===== config.mk =====
export PLATFORM = ihp-sg13g2
export DESIGN_NAME = generic_mul_pipe
export DESIGN_NICKNAME = d
export VERILOG_FILES = /design/src/rtl/generic_mul_pipe.sv
export SDC_FILE = /design/constraint.sdc
export NUM_CORES = 1
export LEC_CHECK = 0
export BUFFER_PORTS_ARGS = -buffer_cell sg13g2_buf_2
export CELL_PAD_IN_SITES_DETAIL_PLACEMENT = 1
export CELL_PAD_IN_SITES_GLOBAL_PLACEMENT = 2
export CORE_MARGIN = 35
export CORE_UTILIZATION = 42
export CTS_BUF_LIST = sg13g2_buf_4 sg13g2_buf_8
export DETAILED_ROUTE_END_ITERATION = 8
export GPL_ROUTABILITY_DRIVEN = 0
export GPL_TIMING_DRIVEN = 0
export PLACE_DENSITY = 0.93
export SYNTH_ARGS = -nofsm -noshare
export SYNTH_HDL_FRONTEND = slang
export SYNTH_SLANG_ARGS = --single-unit

===== constraint.sdc =====
create_clock -name in_clock -period 3.15 [get_ports in_clock]
set_input_delay 0.4725 -clock in_clock [delete_from_list [all_inputs] [get_ports in_clock]]
set_output_delay 0.4725 -clock in_clock [all_outputs]
set_load 0.03 [all_outputs]

===== src/rtl/generic_mul_pipe.sv =====
// -----------------------------------------------------------------------------
// generic_mul_pipe
//   Multi-lane, pipelined GF(2^N) multiplier with valid/ready flow control.
//   Each beat carries an op (MUL, SQR, MAC, reserved = MUL) that applies to all
//   lanes. Products are formed on entry and carried through STAGES register
//   slots. The accumulator is XORed in at the output, so back-to-back MAC beats
//   see the value committed by the previous beat's handshake.
//
//   Field per lane:
//     BIT_WIDTH=1 : GF(2), c = a & b
//     BIT_WIDTH=2 : GF(4), polynomial basis mod x^2+x+1
//     BIT_WIDTH=4 : GF(16) as a tower over GF(4), y^2 = y + phi, phi = 2'b10
//
// Ports:
//   in_clock      clock, rising edge
//   in_reset_n    asynchronous active-low reset
//   in_valid      input beat valid
//   out_in_ready  block accepts a beat this cycle
//   in_op         00 MUL, 01 SQR, 10 MAC, 11 reserved (MUL)
//   in_acc_clr    MAC only: use zero instead of the accumulator
//   in_a, in_b    operands, lane i at [i*BIT_WIDTH +: BIT_WIDTH]
//   out_valid     result beat valid
//   in_out_ready  downstream accepts the result
//   out_c         result, same lane packing as the operands
// -----------------------------------------------------------------------------
module generic_mul_pipe #(
    parameter int BIT_WIDTH = 4,
    parameter int LANES     = 4,
    parameter int STAGES    = 2
) (
    input  logic                       in_clock,
    input  logic                       in_reset_n,
    input  logic                       in_valid,
    output logic                       out_in_ready,
    input  logic [1:0]                 in_op,
    input  logic                       in_acc_clr,
    input  logic [LANES*BIT_WIDTH-1:0] in_a,
    input  logic [LANES*BIT_WIDTH-1:0] in_b,
    output logic                       out_valid,
    input  logic                       in_out_ready,
    output logic [LANES*BIT_WIDTH-1:0] out_c
);

    localparam int DW   = LANES * BIT_WIDTH;
    localparam int LAST = STAGES - 1;

    // MUL (2'b00) and reserved (2'b11) need no decode: anything not SQR uses
    // in_b, anything not MAC ignores the accumulator.
    localparam logic [1:0] OP_SQR = 2'b01;
    localparam logic [1:0] OP_MAC = 2'b10;

    generate
        if (!(BIT_WIDTH == 1 || BIT_WIDTH == 2 || BIT_WIDTH == 4)) begin : g_bad_width
            $error("generic_mul_pipe: BIT_WIDTH must be 1, 2 or 4");
        end
        if (LANES < 1 || LANES > 16) begin : g_bad_lanes
            $error("generic_mul_pipe: LANES must be in 1..16");
        end
        if (STAGES < 1 || STAGES > 4) begin : g_bad_stages
            $error("generic_mul_pipe: STAGES must be in 1..4");
        end
    endgenerate

    // GF(4) product, polynomial basis mod x^2+x+1.
    function automatic logic [1:0] gf4_mul(input logic [1:0] a, input logic [1:0] b);
        logic t;
        t = a[1] & b[1];
        return {t ^ (a[1] & b[0]) ^ (a[0] & b[1]), t ^ (a[0] & b[0])};
    endfunction

    // GF(16) product in the tower representation {ah, al}.
    function automatic logic [3:0] gf16_mul(input logic [3:0] a, input logic [3:0] b);
        logic [1:0] hh;
        hh = gf4_mul(a[3:2], b[3:2]);
        return {hh ^ gf4_mul(a[3:2], b[1:0]) ^ gf4_mul(a[1:0], b[3:2]),
                gf4_mul(hh, 2'b10) ^ gf4_mul(a[1:0], b[1:0])};
    endfunction

    // Operands are widened to 4 bits so every branch is legal for every width.
    function automatic logic [BIT_WIDTH-1:0] lane_mul(input logic [BIT_WIDTH-1:0] a,
                                                      input logic [BIT_WIDTH-1:0] b);
        logic [3:0] a4, b4, r;
        a4 = 4'(a);
        b4 = 4'(b);
        case (BIT_WIDTH)
            1:       r = {3'b000, a4[0] & b4[0]};
            2:       r = {2'b00, gf4_mul(a4[1:0], b4[1:0])};
            default: r = gf16_mul(a4, b4);
        endcase
        return r[BIT_WIDTH-1:0];
    endfunction

    // Pipeline slots: index 0 is loaded from the input, LAST drives the output.
    logic          slot_valid [STAGES];
    logic [1:0]    slot_op    [STAGES];
    logic          slot_clr   [STAGES];
    logic [DW-1:0] slot_prod  [STAGES];

    logic [DW-1:0] acc;
    logic [DW-1:0] b_eff;
    logic [DW-1:0] prod;
    logic [DW-1:0] acc_term;
    logic          adv;

    // A single advance enable moves every slot together; bubbles are kept so
    // latency is always STAGES advancing cycles.
    assign out_valid    = slot_valid[LAST];
    assign adv          = in_out_ready | ~out_valid;
    assign out_in_ready = adv;

    // NOTE: every always_comb output gets a default first so no path infers a latch.
    always_comb begin
        b_eff = (in_op == OP_SQR) ? in_a : in_b;
        prod  = '0;
        for (int i = 0; i < LANES; i++) begin
            prod[i*BIT_WIDTH +: BIT_WIDTH] = lane_mul(in_a[i*BIT_WIDTH +: BIT_WIDTH],
                                                      b_eff[i*BIT_WIDTH +: BIT_WIDTH]);
        end
    end

    // NOTE: state is updated with non-blocking assignments so slot i reads the
    // pre-edge contents of slot i-1.
    always_ff @(posedge in_clock or negedge in_reset_n) begin
        if (!in_reset_n) begin
            // NOTE: slot data is reset too, not just the valid bits, so out_c
            // reads zero straight out of reset.
            for (int i = 0; i < STAGES; i++) begin
                slot_valid[i] <= 1'b0;
                slot_op[i]    <= 2'b00;
                slot_clr[i]   <= 1'b0;
                slot_prod[i]  <= '0;
            end
        end else if (adv) begin
            slot_valid[0] <= in_valid;
            slot_op[0]    <= in_op;
            slot_clr[0]   <= in_acc_clr;
            slot_prod[0]  <= prod;
            for (int i = 1; i < STAGES; i++) begin
                slot_valid[i] <= slot_valid[i-1];
                slot_op[i]    <= slot_op[i-1];
                slot_clr[i]   <= slot_clr[i-1];
                slot_prod[i]  <= slot_prod[i-1];
            end
        end
    end

    // Accumulator is folded in at the output; out_c is forced to zero when the
    // last slot holds no beat.
    always_comb begin
        acc_term = '0;
        if (slot_op[LAST] == OP_MAC && !slot_clr[LAST]) begin
            acc_term = acc;
        end
        out_c = slot_valid[LAST] ? (slot_prod[LAST] ^ acc_term) : '0;
    end

    // Commit only on an output handshake of a MAC beat, so a stalled beat
    // cannot feed its own result back into itself.
    always_ff @(posedge in_clock or negedge in_reset_n) begin
        if (!in_reset_n) begin
            acc <= '0;
        end else if (out_valid && in_out_ready && slot_op[LAST] == OP_MAC) begin
            acc <= out_c;
        end
    end

endmodule


==> impl_metrics.env, run 1 <==
export IMPL_grt_antenna_before_repair=0
export IMPL_die_area_mm2=0.0417
export IMPL_drt_iter0_drc=174
export IMPL_cts_root_buf="buf_4"
export IMPL_area_delta_synth_final_pct=9.91
export IMPL_synth_seq_area_share_pct=36.2
export IMPL_drive_above_1_share_pct=11.2
export IMPL_ir_drop_uv=3090
export IMPL_clock_path_buffers=2
export IMPL_synth_area_top_cells="dfrbpq_1 (36%), mux2_1 (11%), xnor2_1 (8.2%), o21ai_1 (7.3%), a21oi_1 (6.3%)"
export IMPL_synth_ff_type="dfrbpq_1"
export IMPL_synth_top_area_share_pct=36.2
export IMPL_tapCellCount=0
export IMPL_p_total_uw=2330
export IMPL_drv_fanout=0
export IMPL_ioPinCount=57
export IMPL_drc_errors=0
export IMPL_holdPathEnd="slot_prod[27]"
export IMPL_die_width_um=204
export IMPL_worst_pin_slew_ns=0.253
export IMPL_rsz0062_at_grt="false"
export IMPL_rr_startpoint="out_valid"
export IMPL_cts_tree="built"
export IMPL_slew_headroom_pct=89.9
export IMPL_crit_chain="buf_2 -> buf_1 -> nor2b_1 -> buf_2 -> buf_1 -> inv_1 -> buf_2 -> buf_1 -> buf_2 -> buf_2"
export IMPL_drv_cap=0
export IMPL_clkLatencyLatePin_ns=0.23
export IMPL_end_kind="output pin"
export IMPL_reg2reg_to="slot_prod[28]"
export IMPL_synthXorXnorAreaFrac_pct=10.2
export IMPL_min_period_ns=2.19
export IMPL_path_class="reg -> out"
export IMPL_postCtsSetupBuffers=0
export IMPL_ys_top_cells_by_count="o21ai_1 (61), dfrbpq_1 (56), nand2_1 (54), a21oi_1 (53), mux2_1 (45)"
export IMPL_placement_io_buffers=38
export IMPL_grt_overflow=0
export IMPL_synth_top_area_cell="dfrbpq_1"
export IMPL_wl_mm=17.2
export IMPL_crit_path_top_delay_cell="dfrbpq_1"
export IMPL_fin_crit_sh_pct=69.4
export IMPL_core_mm2=0.0172
export IMPL_synthesis_instances=514
export IMPL_die_h_um=204
export IMPL_htreeDepth=3
export IMPL_ant_nets=0
export IMPL_hold_depth=2
export IMPL_synth_compound_area_share_pct=17.5
export IMPL_r2r_cells=11
export IMPL_slew_viol_final=0
export IMPL_synth_comb_area_leader="compound AO/OA/AOI/OAI gates"
export IMPL_critPathMaxFanout=8
export IMPL_clkTransAtPathRegs_ns=0.05
export IMPL_required_ns=2.68
export IMPL_routedWlPerCell_um=28.8
export IMPL_start_util_pct=44.0
export IMPL_cts_buffers=9
export IMPL_syn_avg_cell_area_um2=14.7
export IMPL_yosysWarnings=1
export IMPL_power_density_mw_per_mm2=279
export IMPL_ys_types=28
export IMPL_nets=640
export IMPL_grt_usage_pct=5.42
export IMPL_netlist_area_mm2=0.00758
export IMPL_grt_max_degree=9
export IMPL_cts_hold_buffers_added=0
export IMPL_min_delay_start="slot_prod[27]"
export IMPL_synth_most_common_cell="o21ai_1"
export IMPL_rrSetupSlack_ns=1.40
export IMPL_crit_top_cell="buf_2"
export IMPL_finalSetupViolations=0
export IMPL_slowest_delay_ns=0.19
export IMPL_fmax_ghz=0.457
export IMPL_worstPathArrival_ns=1.71
export IMPL_yosys_area_share_simple_pct=17.0
export IMPL_cp_start_kind="flop"
export IMPL_grt_pass1_vias=3980
export IMPL_grt_pass1_wl_mm=26.9
export IMPL_hold_class="reg -> reg"
export IMPL_hold_viol=0
export IMPL_status="complete, no violations"
export IMPL_yosys_register_bits=56
export IMPL_post_cts_resized=0
export IMPL_syn_num_nets=553
export IMPL_fin_setup_tns_ns=0
export IMPL_hpwlAfterDp_mm=14.2
export IMPL_vias=3750
export IMPL_muxShareOfSynthArea_pct=11.0
export IMPL_cts_sinks=56
export IMPL_row_count=34
export IMPL_skew_ns=0.00522
export IMPL_drt_pass1_iterations=4
export IMPL_antenna_cells=0
export IMPL_via_per_inst=6.26
export IMPL_p_leak_uw=0.540
[flip-flops by register name, summed over array words and instances, names as in the netlist]
name,count
slot_prod,32
slot_op,4
acc,16
out_valid,1
slot_valid,1
slot_clr,2
[placed cells by master, fill, tap and decap left out]
cell	synthesis	routed
a221oi_1	3	3
buf_2	9	47
nor2b_2	1	1
nand4_1	1	1
mux2_2	1	1
buf_4	3	12
buf_8	4	4
buf_16	2	2
inv_1	21	21
mux2_1	45	45
dfrbpq_1	56	56
o21ai_1	61	61
a21o_1	4	4
buf_1	26	64
nor2_1	25	25
nor3_1	2	2
a22oi_1	18	18
or2_1	4	4
xnor2_1	43	43
nand2b_1	12	12
a21oi_1	53	53
nand3_1	23	23
nand2_1	54	54
nor2b_1	7	7
and2_1	20	20
xor2_1	10	10
nand3b_1	1	1
and3_1	5	5
[routing by layer]
layer	global-route usage (%)	vias up	share of wire (%)	wire length, um
Metal1	-	1970	-	-
Metal2	14.0	1730	55	9560
Metal3	8.26	50	43	7400
Metal4	0	0	1.6	277
Metal5	0	-	0	0
[per-stage QoR]
step / cells / hold slack, ns / cell area [um2] / setup WS [ns] / util [%]
2_1_floorplan: 514 / 0.262 / 7580 / 1.69 / -
3_3_place_gp: 552 / 0.268 / 7920 / 1.40 / 46.0
3_5_place_dp: 590 / 0.277 / 8200 / 0.714 / 47.6
4_1_cts: 599 / 0.290 / 8330 / 0.904 / 48.4
5_1_grt: 599 / 0.303 / 8330 / 0.770 / 48.4
6_report: 599 / 0.286 / 8330 / 0.963 / 48.4
[report_power, final]
part / total [uW] / internal, uW / switching (uW)
registers: 1410 / 1270 / 137
clock network: 244 / 105 / 138
logic: 675 / 316 / 358
total: 2330 / 1690 / 633
[worst max-delay path, delay by kind of cell (launching register included)]
kind                   cells  cell delay (ns)
AND/OR/NAND/NOR            1             0.14
buffers and inverters      9             1.15
flip-flops                 1             0.19
[final cells by class]
class                           count  area (um2)
Timing Repair Buffer               76         621
Sequential cell                    56        2740
Buffer                             44         499
Inverter                           21         114
Fill cell                        1234        8880
Multi-Input combinational cell    393        4220
Clock buffer                        9         131
[cells by family (layout without fill, tap and decap cells)]
| group | count (synthesis) | count (layout) |
|---|---|---|
| multiplexers | 46 | 46 |
| AO/OA/AOI/OAI | 139 | 139 |
| AND/OR/NAND/NOR | 155 | 155 |
| flip-flops | 56 | 56 |
| buffers and inverters | 65 | 150 |
| XOR/XNOR | 53 | 53 |
[how the worst max path moves through the flow]
| stage | startpoint | end | slack, ns |
|---|---|---|---|
| floorplan | in_op[0] | slot_prod[31] | 1.69 |
| global placement | in_out_ready | out_in_ready | 1.40 |
| detailed placement | in_op[0] | slot_prod[30] | 0.71 |
| CTS | out_valid | out_in_ready | 0.90 |
| global route | out_valid | out_in_ready | 0.77 |
| finish | out_valid | out_in_ready | 0.96 |
Note: power is estimated with default switching activity, not from simulation.
==> inputs of run 2 (changes only) <==
--- a/config.mk
+++ b/config.mk
@@ -9,12 +9,12 @@
 export CELL_PAD_IN_SITES_DETAIL_PLACEMENT = 1
 export CELL_PAD_IN_SITES_GLOBAL_PLACEMENT = 2
 export CORE_MARGIN = 35
-export CORE_UTILIZATION = 42
+export CORE_UTILIZATION = 35
 export CTS_BUF_LIST = sg13g2_buf_4 sg13g2_buf_8
 export DETAILED_ROUTE_END_ITERATION = 8
 export GPL_ROUTABILITY_DRIVEN = 0
 export GPL_TIMING_DRIVEN = 0
-export PLACE_DENSITY = 0.93
+export PLACE_DENSITY = 0.83
 export SYNTH_ARGS = -nofsm -noshare
 export SYNTH_HDL_FRONTEND = slang
 export SYNTH_SLANG_ARGS = --single-unit
==> constraint.sdc (replaced) <==
create_clock -name in_clock -period 2 [get_ports in_clock]
set_input_delay 0.3 -clock in_clock [delete_from_list [all_inputs] [get_ports in_clock]]
set_output_delay 0.3 -clock in_clock [all_outputs]
set_load 0.03 [all_outputs]
==> run 2 against run 1 <==
Effect of this change: cell area grew 1.1%; utilization down 8.5 points; sequential share of layout area shrank 0.36 points; non-clock buffer count unchanged; setup slack worse by 0.81 ns; via count up 0.53%; register-to-register slack worse by 1.0 ns; largest power group unchanged.
==> impl_metrics.env, run 2 (synthesis gave the netlist of run 1 again) <==
export IMPL_status="complete, no violations"
export IMPL_start_util_pct=35.9
export IMPL_min_delay_start="slot_prod[22]"
export IMPL_rsz0062_at_grt="false"
export IMPL_p_total_uw=3870
export IMPL_grt_pass1_wl_mm=27.3
export IMPL_antenna_cells=0
export IMPL_via_per_inst=6.29
export IMPL_cts_hold_buffers_added=0
export IMPL_drt_iter0_drc=126
export IMPL_hold_viol=0
export IMPL_die_area_mm2=0.0471
export IMPL_core_mm2=0.0211
export IMPL_cts_buffers=9
export IMPL_fin_crit_sh_pct=92.4
export IMPL_grt_antenna_before_repair=0
export IMPL_row_count=38
export IMPL_min_period_ns=1.85
export IMPL_grt_pass1_vias=4078
export IMPL_area_delta_synth_final_pct=11.1
export IMPL_grt_overflow=0
export IMPL_cts_tree="built"
export IMPL_wl_mm=17.4
export IMPL_nFillCells=1534
export IMPL_clock_path_buffers=2
export IMPL_rr_startpoint="out_valid"
export IMPL_tapCellCount=0
export IMPL_required_ns=2.05
export IMPL_p_leak_uw=0.780
export IMPL_worst_pin_slew_ns=0.247
export IMPL_grt_max_degree=9
export IMPL_layout_commonest_cell="o21ai_1"
export IMPL_multiInputGateArea_mm2=0.00422
export IMPL_grt_busiest_layer="Metal2"
export IMPL_postCtsSetupBuffers=0
export IMPL_setup_worst_path_start="in_op[0]"
export IMPL_ant_nets=0
export IMPL_drt_pass1_iterations=4
export IMPL_dp_cells=590
export IMPL_seqCellArea_mm2=0.00274
export IMPL_final_cells=599
export IMPL_fmax_ghz=0.541
export IMPL_worstPathArrival_ns=1.90
export IMPL_slew_viol_final=0
export IMPL_ir_drop_uv=12800
export IMPL_largest_reg_flops=32
export IMPL_drv_fanout=0
export IMPL_hold_class="reg -> reg"
export IMPL_metal4_usage_pct=0
export IMPL_grt_usage_pct=4.87
export IMPL_critPathMaxFanout=8
export IMPL_finalSetupViolations=0
export IMPL_cp_start_kind="input port"
export IMPL_drive_above_1_share_pct=12.2
export IMPL_post_cts_resized=2
export IMPL_drv_cap=0
export IMPL_clkTransAtPathRegs_ns=0.03
export IMPL_die_width_um=217
export IMPL_largest_registers="slot_prod x32, acc x16, slot_op x4"
export IMPL_placement_io_buffers=38
export IMPL_end_kind="flop"
export IMPL_htreeDepth=3
export IMPL_use_metal2_pct=11.9
export IMPL_vias=3770
export IMPL_skew_ns=0.00279
export IMPL_slew_headroom_pct=90.2
export IMPL_cts_sinks=56
export IMPL_use_metal3_pct=7.97
export IMPL_crit_chain="buf_2 -> nor2b_2 -> buf_8 -> buf_16 -> buf_2 -> buf_8 -> buf_2 -> buf_8 -> buf_1 -> o21ai_1 -> a221oi_1 -> xor2_1 -> o21ai_1"
export IMPL_clkLatencyLatePin_ns=0.17
export IMPL_final_cell_mix="o21ai_1 (61), buf_1 (58), dfrbpq_1 (56), nand2_1 (54)"
export IMPL_ioPinCount=57
export IMPL_slowest_delay_ns=0.20
export IMPL_nets=640
export IMPL_die_h_um=217
export IMPL_crit_path_top_delay_cell="buf_1"
export IMPL_cts_root_buf="buf_8"
export IMPL_path_class="in -> reg"
export IMPL_drc_errors=0
export IMPL_hpwlAfterDp_mm=14.4
export IMPL_largest_register="slot_prod"
export IMPL_routedWlPerCell_um=29.1
export IMPL_power_density_mw_per_mm2=460
## run 2: changes by cell type in the layout (fill, tap and decap cells not counted)
cell   previous run  this run
buf_1            64        58
buf_4            12         3
buf_2            47        53
buf_8             4        13
## run 2: final timing paths
| check | endpoint | slack (ns) | depth (start not counted) |
|---|---|---|---|
| max in group asynchronous | slot_prod[19] | 0.93 | 4 |
| min reg2reg | slot_prod[22] | 0.29 | 2 |
| min | slot_prod[22] | 0.29 | 2 |
| min in group asynchronous | acc[14] | 0.50 | 2 |
| max | slot_prod[30] | 0.15 | 13 |
| max reg2reg | slot_prod[23] | 0.39 | 11 |
## run 2: routing by layer
| metal | wire length (um) | vias up |
|---|---|---|
| Metal5 | 0 | - |
| Metal4 | 380 | 0 |
| Metal3 | 8030 | 65 |
| Metal2 | 9040 | 1741 |
| Metal1 | - | 1964 |
## run 2: critical path, delay by kind of cell
family,cells,cell delay (ns)
xor gates and xnor gates,1,0.16
AOI/OAI and AO/OA,3,0.35
and+or+nand+nor,1,0.11
buffers and inverters,8,0.96
## run 2: cell type report
class	count	area share (%)
inverter	21	1.36
timing repair buffer	76	7.50
buffer	44	5.93
sequential	56	32.6
clock buffer	9	2.52
multi-input combinational	393	50.1
## run 2: metrics by stage
step | utilization, % | setup TNS [ns] | setup WS (ns) | cell area (um2) | hold WS, ns
floorplan | - | 0 | 0.714 | 7580 | 0.262
global placement | 37.5 | 0 | 0.483 | 7920 | 0.270
detailed placement | 38.9 | -1.12 | -0.253 | 8200 | 0.279
CTS | 39.9 | 0 | 0.0131 | 8410 | 0.287
global route | 39.9 | 0 | 0.0328 | 8420 | 0.304
finish | 39.9 | 0 | 0.152 | 8420 | 0.285
## run 2: where the power goes
group / switching, uW / internal, uW / total (uW)
clock: 249 / 331 / 581
combinational: 571 / 501 / 1070
sequential: 206 / 2010 / 2220
total: 1030 / 2840 / 3870
==> inputs of run 3 (changes only) <==
--- a/config.mk
+++ b/config.mk
@@ -10,7 +10,7 @@
 export CELL_PAD_IN_SITES_GLOBAL_PLACEMENT = 2
 export CORE_MARGIN = 35
 export CORE_UTILIZATION = 35
-export CTS_BUF_LIST = sg13g2_buf_4 sg13g2_buf_8
+export CTS_BUF_LIST = sg13g2_buf_4
 export DETAILED_ROUTE_END_ITERATION = 8
 export GPL_ROUTABILITY_DRIVEN = 0
 export GPL_TIMING_DRIVEN = 0
==> run 3 against run 2 <==
Effect of this change: sequential power hardly changed; wire length is 0.40% higher; critical path type is now reg -> out; highest routed layer unchanged; clock skew rose by 0.0014 ns.
==> impl_metrics.env, run 3 (synthesis gave the netlist of run 1 again) <==
export IMPL_fmax_ghz=0.550
export IMPL_ir_drop_uv=15800
export IMPL_nets=640
export IMPL_ioPinCount=57
export IMPL_routedWlPerCell_um=29.2
export IMPL_grt_max_degree=9
export IMPL_dr_wl_metal4_um=252
export IMPL_fin_crit_sh_pct=90.8
export IMPL_row_count=38
export IMPL_end_kind="output pin"
export IMPL_crit_path_top_delay_cell="dfrbpq_1"
export IMPL_p_total_uw=3680
export IMPL_cts_sinks=56
export IMPL_cts_root_buf="buf_4"
export IMPL_worst_pin_slew_ns=0.257
export IMPL_grt_pass1_wl_mm=27.4
export IMPL_hold_viol=0
export IMPL_slew_viol_final=0
export IMPL_core_mm2=0.0211
export IMPL_drive_above_1_share_pct=12.5
export IMPL_final_cell_mix="o21ai_1 (61), buf_1 (57), dfrbpq_1 (56), nand2_1 (54)"
export IMPL_cts_hold_buffers_added=0
export IMPL_wl_mm=17.5
export IMPL_fin_area_mm2=0.00835
export IMPL_slowest_delay_ns=0.20
export IMPL_path_class="reg -> out"
export IMPL_clkTransAtPathRegs_ns=0.05
export IMPL_hpwlAfterDp_mm=14.4
export IMPL_setup_worst_path_start="slot_op[1]"
export IMPL_multiInputGateArea_mm2=0.00422
export IMPL_area_delta_synth_final_pct=10.2
export IMPL_htreeDepth=3
export IMPL_cp_buffers_inverters=5
export IMPL_rrSetupSlack_ns=0.45
export IMPL_status="complete, no violations"
export IMPL_hold_class="in -> reg"
export IMPL_power_density_mw_per_mm2=440
export IMPL_drv_cap=0
export IMPL_finalSetupViolations=0
export IMPL_critical_path_top_delay_family="buffers and inverters"
export IMPL_ant_nets=0
export IMPL_rsz0062_at_grt="false"
export IMPL_drv_fanout=0
export IMPL_grt_overflow=0
export IMPL_final_cells=599
export IMPL_layout_commonest_cell="o21ai_1"
export IMPL_critical_path_depth=10
export IMPL_largest_registers="slot_prod x32, acc x16, slot_op x4"
export IMPL_clock_path_buffers=2
export IMPL_die_area_mm2=0.0471
export IMPL_placed_area_mm2=0.00820
export IMPL_drc_errors=0
export IMPL_grt_usage_pct=4.88
export IMPL_grt_antenna_before_repair=0
export IMPL_r2r_cells=11
export IMPL_skew_ns=0.00415
export IMPL_final_core_util_pct=39.6
export IMPL_fin_setup_tns_ns=0
export IMPL_wl_metal2_mm=9.21
export IMPL_cp_start_kind="flop"
export IMPL_crit_chain="nor2b_2 -> nor2b_1 -> buf_2 -> buf_2 -> buf_2 -> buf_4 -> nand2_1 -> xnor2_1 -> and2_1 -> buf_2"
export IMPL_reg2reg_to="slot_prod[23]"
export IMPL_hold_depth=2
export IMPL_tapCellCount=0
export IMPL_drt_iter0_drc=135
export IMPL_antenna_cells=0
export IMPL_cts_tree="built"
export IMPL_critPathMaxFanout=8
export IMPL_largest_register="slot_prod"
export IMPL_vias=3764
export IMPL_slew_headroom_pct=89.8
export IMPL_clkLatencyLatePin_ns=0.23
export IMPL_dp_cells=590
export IMPL_start_util_pct=35.9
export IMPL_wl_metal3_mm=8.05
export IMPL_die_width_um=217
export IMPL_placement_io_buffers=38
export IMPL_nFillCells=1543
export IMPL_crit_end="out_c[13]"
export IMPL_min_period_ns=1.82
export IMPL_required_ns=1.70
export IMPL_crit_top_cell="buf_2"
export IMPL_die_h_um=217
export IMPL_worstPathArrival_ns=1.52
export IMPL_p_leak_uw=0.780
export IMPL_seqCellArea_mm2=0.00274
export IMPL_cts_buffers=9
export IMPL_drt_pass1_iterations=4
export IMPL_postCtsSetupBuffers=0
export IMPL_grt_pass1_vias=4071
export IMPL_largest_reg_flops=32
export IMPL_via_per_inst=6.28
export IMPL_rr_startpoint="out_valid"
run 3: cell count changes in the layout (fill, tap and decap cells not counted):
| cell | change |
|---|---|
| buf_1 | -1 |
| buf_8 | -9 |
| nor2b_2 | +1 |
| nor2b_1 | -1 |
| buf_4 | +10 |
run 3: area by class of cell:
class,instances,share of cell area (%)
repair buffers,76,7.65
plain buffers,44,5.98
flip-flops and latches,56,32.9
inverters,21,1.37
clock buffers,9,1.56
multi-input cells,393,50.6
run 3: per-stage QoR:
stage / hold WS (ns) / setup WS [ns]
after floorplan: 0.262 / 0.714
final: 0.269 / 0.183
after CTS: 0.263 / 0.0169
after global placement: 0.270 / 0.483
after detailed placement: 0.279 / -0.253
after global routing: 0.250 / 0.0271
run 3: how the worst min path moves through the flow:
stage	from	end	slack, ns
after floorplan	slot_prod[25]	slot_prod[25]	0.26
after global placement	slot_valid[1]	out_valid	0.27
after detailed placement	slot_prod[22]	slot_prod[22]	0.28
after CTS	in_acc_clr	slot_clr[1]	0.26
after global routing	in_acc_clr	slot_clr[1]	0.25
final	in_acc_clr	slot_clr[1]	0.27
run 3: layer usage:
layer	vias up	share of wire, %	track usage, %
Metal5	-	0	0
Metal4	0	1.4	0
Metal3	46	46	8.08
Metal2	1753	53	11.8
Metal1	1965	-	-
run 3: power by group:
group	switching [uW]	total, uW	internal (uW)
combinational	572	1080	504
clock	219	386	166
sequential	211	2210	2000
total	1000	3680	2670
run 3: repair_timing:
item / CTS / global route
setup endpoints to repair: 7 / 10
gates resized for setup: 3 / 6
pin swaps: 0 / 0
